**src/rtl/spi_flash_arbiter.sv**
```systemverilog
// Two-requester SPI flash read arbiter: round-robin grant, 0x03 read of one
// 32-bit little-endian word per transaction over a mode-0 SPI link.
module spi_flash_arbiter #(
    parameter int CLK_DIV = 2,
    parameter int CS_GAP  = 2
) (
    input  logic        clk,
    input  logic        reset,
    input  logic        req0_valid,
    input  logic [23:0] req0_addr,
    output logic        req0_ready,
    output logic [31:0] req0_rdata,
    input  logic        req1_valid,
    input  logic [23:0] req1_addr,
    output logic        req1_ready,
    output logic [31:0] req1_rdata,
    output logic        sck,
    output logic        sdo,
    input  logic        sdi,
    output logic        cs
);

    typedef enum logic [1:0] {IDLE, SHIFT, DONE, GAP} state_t;

    localparam logic [7:0] PHASE_LAST = 8'(CLK_DIV - 1);
    localparam logic [7:0] GAP_LAST   = 8'(CS_GAP - 1);

    state_t      state_reg, state_next;
    logic        grant_idx_reg, grant_idx_next;
    logic        last_grant_reg, last_grant_next;
    logic [31:0] tx_reg, tx_next;
    logic [31:0] rx_reg, rx_next;
    logic [6:0]  bit_cnt_reg, bit_cnt_next;
    logic [7:0]  phase_cnt_reg, phase_cnt_next;
    logic        sck_reg, sck_next;
    logic [7:0]  gap_cnt_reg, gap_cnt_next;
    logic        rdata_load;
    logic        grant_sel;
    logic [23:0] addr_sel;
    logic [1:0]  req_valid;
    logic [1:0]  ready;
    logic [31:0] rx_word;
    logic [31:0] rdata_reg [2];

    assign req_valid = {req1_valid, req0_valid};
    // On contention the requester that was not served last wins
    assign grant_sel = (&req_valid) ? ~last_grant_reg : req_valid[1];
    assign addr_sel  = grant_sel ? req1_addr : req0_addr;
    // First received byte sits in rx_reg[31:24]; it belongs in the low byte
    assign rx_word   = {rx_reg[7:0], rx_reg[15:8], rx_reg[23:16], rx_reg[31:24]};

    always_comb begin
        state_next      = state_reg;
        grant_idx_next  = grant_idx_reg;
        last_grant_next = last_grant_reg;
        tx_next         = tx_reg;
        rx_next         = rx_reg;
        bit_cnt_next    = bit_cnt_reg;
        phase_cnt_next  = phase_cnt_reg;
        sck_next        = sck_reg;
        gap_cnt_next    = gap_cnt_reg;
        rdata_load      = 1'b0;
        case (state_reg)
            IDLE: begin
                if (|req_valid) begin
                    state_next      = SHIFT;
                    grant_idx_next  = grant_sel;
                    last_grant_next = grant_sel;
                    tx_next         = {8'h03, addr_sel};
                    bit_cnt_next    = 7'd0;
                    phase_cnt_next  = 8'd0;
                    sck_next        = 1'b0;
                end
            end
            SHIFT: begin
                if (phase_cnt_reg == PHASE_LAST) begin
                    phase_cnt_next = 8'd0;
                    if (!sck_reg) begin
                        // Rising SCK edge: flash data is sampled here
                        sck_next = 1'b1;
                        if (bit_cnt_reg >= 7'd32) begin
                            rx_next = {rx_reg[30:0], sdi};
                        end
                    end else begin
                        sck_next     = 1'b0;
                        bit_cnt_next = bit_cnt_reg + 7'd1;
                        tx_next      = {tx_reg[30:0], 1'b0};
                        if (bit_cnt_reg == 7'd63) begin
                            state_next = DONE;
                            rdata_load = 1'b1;
                        end
                    end
                end else begin
                    phase_cnt_next = phase_cnt_reg + 8'd1;
                end
            end
            DONE: begin
                state_next   = GAP;
                gap_cnt_next = 8'd0;
            end
            GAP: begin
                if (gap_cnt_reg == GAP_LAST) begin
                    state_next = IDLE;
                end else begin
                    gap_cnt_next = gap_cnt_reg + 8'd1;
                end
            end
            default: state_next = IDLE;
        endcase
    end

    always_ff @(posedge clk) begin
        if (reset) begin
            state_reg      <= IDLE;
            grant_idx_reg  <= 1'b0;
            last_grant_reg <= 1'b1;
            tx_reg         <= 32'd0;
            rx_reg         <= 32'd0;
            bit_cnt_reg    <= 7'd0;
            phase_cnt_reg  <= 8'd0;
            sck_reg        <= 1'b0;
            gap_cnt_reg    <= 8'd0;
        end else begin
            state_reg      <= state_next;
            grant_idx_reg  <= grant_idx_next;
            last_grant_reg <= last_grant_next;
            tx_reg         <= tx_next;
            rx_reg         <= rx_next;
            bit_cnt_reg    <= bit_cnt_next;
            phase_cnt_reg  <= phase_cnt_next;
            sck_reg        <= sck_next;
            gap_cnt_reg    <= gap_cnt_next;
        end
    end

    genvar gi;
    generate
        for (gi = 0; gi < 2; gi++) begin : g_req
            always_ff @(posedge clk) begin
                if (reset) begin
                    rdata_reg[gi] <= 32'd0;
                end else if (rdata_load && (grant_idx_reg == 1'(gi))) begin
                    rdata_reg[gi] <= rx_word;
                end
            end
            assign ready[gi] = (state_reg == DONE) && (grant_idx_reg == 1'(gi));
        end
    endgenerate

    assign req0_ready = ready[0];
    assign req1_ready = ready[1];
    assign req0_rdata = rdata_reg[0];
    assign req1_rdata = rdata_reg[1];

    // tx_reg drains to zero after the command/address, keeping sdo low while reading
    assign cs  = (state_reg != SHIFT);
    assign sck = (state_reg == SHIFT) && sck_reg;
    assign sdo = (state_reg == SHIFT) && tx_reg[31];

endmodule

```
**config.mk**
```make
export PLATFORM = ihp-sg13g2
export DESIGN_NAME = spi_flash_arbiter
export DESIGN_NICKNAME = d
export VERILOG_FILES = /design/src/rtl/spi_flash_arbiter.sv
export SDC_FILE = /design/constraint.sdc
export NUM_CORES = 1
export LEC_CHECK = 0
export ABC_AREA = 0
export BUFFER_PORTS_ARGS = -buffer_cell sg13g2_buf_2
export CAP_MARGIN = 20
export CORE_MARGIN = 20
export CORE_UTILIZATION = 25
export CTS_BUF_LIST = sg13g2_buf_2 sg13g2_buf_4 sg13g2_buf_8
export CTS_CLUSTER_DIAMETER = 120
export DETAILED_ROUTE_END_ITERATION = 7
export SETUP_SLACK_MARGIN = 0.05
export SLEW_MARGIN = 5
export SYNTH_ARGS = -nofsm -noshare
export SYNTH_HDL_FRONTEND = slang
export SYNTH_SLANG_ARGS = --single-unit
```
**constraint.sdc**
```tcl
create_clock -name clk -period 1.3 [get_ports clk]
set_input_delay 0.195 -clock clk [delete_from_list [all_inputs] [get_ports clk]]
set_output_delay 0.195 -clock clk [all_outputs]
set_load 0.01 [all_outputs]
```
==> impl_metrics.tcl, run 1 <==
set metrics [dict create \
    avgSynthCellArea_um2 19.7 \
    grt_use_metal4_pct 0.0225 \
    largest_register_ffs 64 \
    min_period_ns 1.42 \
    htreeDepth 5 \
    via_per_inst 5.36 \
    drive_gt1_share_pct 23.0 \
    grt_busiest_layer "Metal2" \
    grt_antenna_before_repair 0 \
    start_kind "register" \
    cellPowerDensity_nw_per_um2 605 \
    synth_area_um2 13900 \
    start_util_pct 25.6 \
    dp.cells 1042 \
    failed_checks "fanout limit, setup timing" \
    drv_slew 0 \
    hold_viol 0 \
    ir_drop_v 0.00721 \
    syn_to_final_growth_pct 35.8 \
    ant_nets 0 \
    worstPathRequired_ns 1.48 \
    clock-sinks 156 \
    pwr-share-seq_pct 57.9 \
    port_buffers 121 \
    ys_warn_count 1 \
    via_count 6025 \
    die_w_um 276 \
    drc 0 \
    wl_um 28500 \
    design.core.area_um2 54200 \
    status "finished, violations left" \
    synth-seq-area-share_pct 55.0 \
    post_synth_num_cell_types 34 \
    dieArea_um2 76000 \
    taps 0 \
    fin_hold_ws_ns 0.166 \
    grtUsageTotal_pct 4.88 \
    nFillCells 3449 \
    cts-root-buf "buf_8" \
    fin_util_pct 34.8 \
    routabilityCongestion 0.542 \
    initialDrtViolationCount 199 \
    n_antenna_cell 0 \
    crit_buf_inv 3 \
    die_y_um 276 \
    p_comb_share_pct 4.5 \
    nNetsFinal 1174 \
    cts_tree "built" \
    crit_fanout 8 \
    p_sw_uw 1830 \
    power.leakage_uw 2.33 \
    switching_share_pct 16.0 \
    cap_viol_max_count 0 \
    io_pins 122 \
    clkTransAtPathRegs_ns 0.03 \
    dr.pass1.iters 4 \
    crit_path_cell_trace "or4_1 > buf_1 > or3_1 > nor4_2 > buf_8 > buf_16 > mux2_2" \
    grt_max_degree 17 \
    slowest_stage "or4_1" \
    slew_headroom_pct 89.2 \
    critPathKind "reg2reg" \
    drv_fanout 1 \
    cts_buffers 49 \
    stdcell_count 1124 \
    groute.layer.metal3.usage_pct 8.69 \
    overflow 0 \
    grt_first_pass_wirelength_um 44000 \
    arrival_ns 1.60 \
    drt-wirelength-per-cell_um 25.3 \
    placementRows 61 \
    post-route-cell-area_um2 18900 \
    p_int_uw 9580 \
    period_share_pct 109 \
    synthCells 707 \
    grt_pass1_vias 6600 \
    use_metal2_pct 11.0 \
    place_area_um2 16800 \
    pwr-share-clk_pct 37.6 \
    hold_class "in2reg" \
    end_kind "register" \
    crit_family "simple AND/OR/NAND/NOR gates" \
    setup_viol 125 \
    worst_pin_slew_ns 0.270 \
    ys_seq_elements 156 \
    fin_ws_ns -0.116 \
    rsz0062_at_grt "true" \
    cts.path.max_buffers 3 \
    fin_worst_skew_ns 0.00652 \
    clk_latency_ns 0.30 \
    timing.fmax_mhz 706 \
    critical_path.max_stage_delay_ns 0.24 \
    dp_hpwl_um 21400 \
]
[worst reg2reg max path, delay by kind of cell, from the launching register on]
kind | cells | stage delay [ns]
buffers and inverters | 3 | 0.35
and+or+nand+nor | 3 | 0.60
muxes | 1 | 0.17
DFF | 1 | 0.18
[cells in the final DEF, fill, tap and decap left out, types with 6 or more instances in the layout]
master,count
tiehi,156
dfrbpq_1,153
buf_2,137
nor2b_1,100
mux2_1,95
buf_1,91
buf_8,73
nand3_1,42
o21ai_1,36
and2_1,25
and4_1,25
a221oi_1,24
nor2_1,21
nand2_1,17
a21oi_1,16
buf_16,14
inv_1,12
nor3_1,10
nand4_1,8
xnor2_1,7
nand2_2,6
[metrics by stage]
stage,setup slack [ns],total power [uW],setup TNS [ns]
finish,-0.116,11400,-9.57
global route,-0.214,11800,-21.33
CTS,-0.0546,11500,-2.12
detailed placement,-0.128,7100,-8.79
global placement,-0.0668,7100,-3.64
floorplan,-0.0427,6910,-1.28
[worst paths after layout]
check	from	end	slack (ns)	depth (start not counted)
hold / removal	req1_valid	grant_idx_reg	0.17	3
setup / recovery	phase_cnt_reg[4]	rx_reg[0]	-0.12	7
hold reg to reg	tx_reg[2]	tx_reg[2]	0.29	2
setup reg to reg	phase_cnt_reg[4]	rx_reg[0]	-0.12	7
[cell usage after synthesis (all sizes together)]
cell type  count  share of area (%)
inv           11               0.46
nor2          24                1.3
nor3          15               0.98
or2            5               0.34
nand4          8               0.63
tiehi          1              0.052
nand2b         1               0.10
and3           5               0.46
xor2           2               0.21
nand3         42                2.7
and2          25                1.6
nor2b        100                6.5
a21o           1              0.091
nand2         23                1.2
nor4           6               0.63
nand3b         4               0.37
xnor2          7               0.73
or4            4               0.42
a221oi        24                2.5
dfrbpq       156                 55
mux2          97                 13
or3            3               0.27
o21ai         36                2.4
a21oi         21                1.4
a22oi          1              0.078
and4          25                2.6
buf           60                4.3
[per-layer routing]
metal   vias up  wire length [um]
Metal2     2681             14400
Metal1     3284                 -
Metal4        0               464
Metal3       60             13600
Metal5        -                 0
[final cells by class]
type | instances | area (um^2) | share of cell area (%)
Clock buffer | 50 | 1160 | 6.17
Clock inverter | 4 | 21.8 | 0.115
Inverter | 11 | 76.2 | 0.404
Multi-Input combinational cell | 479 | 5690 | 30.2
Sequential cell | 156 | 7650 | 40.5
Tie cell | 156 | 1130 | 6.00
Timing Repair Buffer | 268 | 3140 | 16.6
[power by group through the flow]
stage	Combinational (uW)	Clock (uW)	Sequential [uW]
finish	508	4300	6610
global route	563	4660	6610
CTS	460	4420	6600
detailed placement	440	0	6660
global placement	438	0	6660
floorplan	259	0	6650
[logic make-up (layout without fill, tap and decap cells)]
logic type | Yosys count | after routing | synth area share, %
AO/OA/AOI/OAI | 83 | 83 | 6.40
flip-flops | 156 | 156 | 55.0
multiplexers | 97 | 97 | 12.7
AND/OR/NAND/NOR | 290 | 290 | 20.2
XOR/XNOR | 9 | 9 | 0.940
buffers and inverters | 71 | 333 | 4.75
other | 1 | 156 | 0.0522
[timing repair]
action | CTS | global route
gates cloned | 0 | 0
setup buffers | 6 | 23
setup endpoints to repair | 137 | 143
pin swaps | 26 | 21
resized for setup | 40 | 43
hold buffers | 0 | 0
No activity file was read; power rests on OpenSTA's default activity.
==> run 2: changes to the inputs <==
--- a/config.mk
+++ b/config.mk
@@ -13,6 +13,7 @@
 export CTS_BUF_LIST = sg13g2_buf_2 sg13g2_buf_4 sg13g2_buf_8
 export CTS_CLUSTER_DIAMETER = 120
 export DETAILED_ROUTE_END_ITERATION = 7
+export GPL_TIMING_DRIVEN = 0
 export SETUP_SLACK_MARGIN = 0.05
 export SLEW_MARGIN = 5
 export SYNTH_ARGS = -nofsm -noshare
==> run 2 against run 1 <==
- critical path depth grew 4
- setup slack lost 0.035 ns
- highest routed layer unchanged
- the flow still finishes with violations (fanout limit, setup timing)
- via count rose by 3.7%
==> impl_metrics.tcl, run 2 (synthesis gave the netlist of run 1 again) <==
set metrics [dict create \
    place_area_um2 16500 \
    clk_latency_ns 0.30 \
    end_kind "register" \
    clkTransAtPathRegs_ns 0.03 \
    cp.depth 11 \
    min_period_ns 1.45 \
    critical_path.max_stage_delay_ns 0.18 \
    crit_top_cell "buf_8" \
    dieArea_um2 76000 \
    setup_viol 133 \
    timing.fmax_mhz 689 \
    post-route-cell-area_um2 19800 \
    start_util_pct 25.6 \
    place_ws_ns -1.10 \
    clock-sinks 156 \
    io_pins 122 \
    worst_pin_slew_ns 0.399 \
    status "finished, violations left" \
    dr.pass1.iters 4 \
    cts-root-buf "buf_8" \
    crit_fanout 8 \
    drv_slew 0 \
    slowest_stage "dfrbpq_1" \
    largest_register_ffs 64 \
    fin_ws_ns -0.151 \
    hold_class "in2reg" \
    die_y_um 276 \
    arrival_ns 1.63 \
    period_share_pct 112 \
    crit_family "buffers and inverters" \
    overflow 0 \
    wl_um 32700 \
    worstPathRequired_ns 1.48 \
    htreeDepth 5 \
    hold_viol 0 \
    drv_fanout 1 \
    most-common-layout-cells "tiehi, dfrbpq_1, buf_2" \
    initialDrtViolationCount 277 \
    drc 0 \
    cts.path.max_buffers 3 \
    placementRows 61 \
    grtUsageTotal_pct 5.46 \
    crit_buf_inv 7 \
    dp_hpwl_um 24200 \
    cts_tree "built" \
    cts_buffers 49 \
    routabilityCongestion 0.545 \
    reg2regPathDepth 11 \
    slew_headroom_pct 84.1 \
    design_power_total_uw 11500 \
    fin_worst_skew_ns 0.0116 \
    failed_checks "fanout limit, setup timing" \
    grt_antenna_before_repair 0 \
    ir_drop_v 0.00636 \
    syn_to_final_growth_pct 42.6 \
    hold_buffers 0 \
    critPathKind "reg2reg" \
    cap_viol_max_count 0 \
    start_kind "register" \
    die_w_um 276 \
    via_per_inst 5.48 \
    rsz0062_at_grt "true" \
    crit_path_cell_trace "buf_8 > buf_16 > nand3b_1 > nor4_2 > buf_2 > buf_8 > nand3_1 > buf_4 > buf_8 > buf_8 > mux2_1" \
    ant_nets 0 \
    grt_first_pass_wirelength_um 47800 \
    cellPowerDensity_nw_per_um2 582 \
    fin_tns_setup_ns -13.10 \
    final_common_cell "tiehi" \
    nNetsFinal 1191 \
    drive_gt1_share_pct 25.2 \
    design.core.area_um2 54200 \
    n_antenna_cell 0 \
    power.leakage_uw 2.30 \
    nFillCells 3357 \
    grt_pass1_vias 6586 \
    taps 0 \
    drt-wirelength-per-cell_um 28.6 \
    hold_path_depth 3 \
    via_count 6247 \
    grt_max_degree 17 \
    port_buffers 120 \
    fin_hold_ws_ns 0.173 \
]
-- run 2: worst reg2reg max path, stage by stage, from the launching register on --
cell and delay, ns:
dfrbpq_1 0.18, buf_8 0.08, buf_16 0.07, nand3b_1 0.11, nor4_2 0.12, buf_2 0.13, buf_8 0.08, nand3_1 0.11
buf_4 0.14, buf_8 0.09, buf_8 0.09, mux2_1 0.14
-- run 2: timing repair --
item                       4_1_cts  5_1_grt
setup buffers                   27       45
pin swaps                       31       27
gates resized for setup        144       68
setup endpoints to repair      151      148
-- run 2: area by class of cell --
cell class                      count  area (um^2)  share of cell area, %
Tie cell                          156         1130                   5.72
Clock inverter                      4         21.8                  0.110
Timing Repair Buffer              226         2990                   15.1
Multi-Input combinational cell    479         5660                   28.6
Sequential cell                   156         7650                   38.6
Inverter                           11         90.7                  0.458
Clock buffer                       50         1160                   5.88
Buffer                             59         1100                   5.53
-- run 2: routing by layer --
layer	part of all wire (%)	track usage (%)	up-vias	wire length [um]
Metal2	53	12.9	2828	17300
Metal3	46	9.27	80	15000
Metal4	1.2	0	0	400
Metal5	0	0	-	0
Metal1	-	-	3339	-
-- run 2: final timing paths --
kind	slack, ns	start	to
hold / removal	0.17	req0_addr[0]	tx_reg[0]
hold reg to reg	0.29	tx_reg[5]	tx_reg[5]
setup / recovery	-0.15	state_reg[0]	rdata_reg[1][27]
setup reg to reg	-0.15	state_reg[0]	rdata_reg[1][27]
-- run 2: where the power goes --
| part | internal [uW] | total [uW] | switching [uW] |
|---|---|---|---|
| clock network | 2780 | 4340 | 1560 |
| logic | 258 | 582 | 323 |
| registers | 6580 | 6610 | 26.0 |
| total | 9620 | 11500 | 1910 |
-- run 2: through the flow --
| step | util [%] | cells |
|---|---|---|
| 5_1_grt | 36.5 | 1141 |
| 3_5_place_dp | 30.4 | 1034 |
| 4_1_cts | 34.9 | 1114 |
| 6_report | 36.5 | 1141 |
| 2_1_floorplan | - | 862 |
| 3_3_place_gp | 29.7 | 982 |
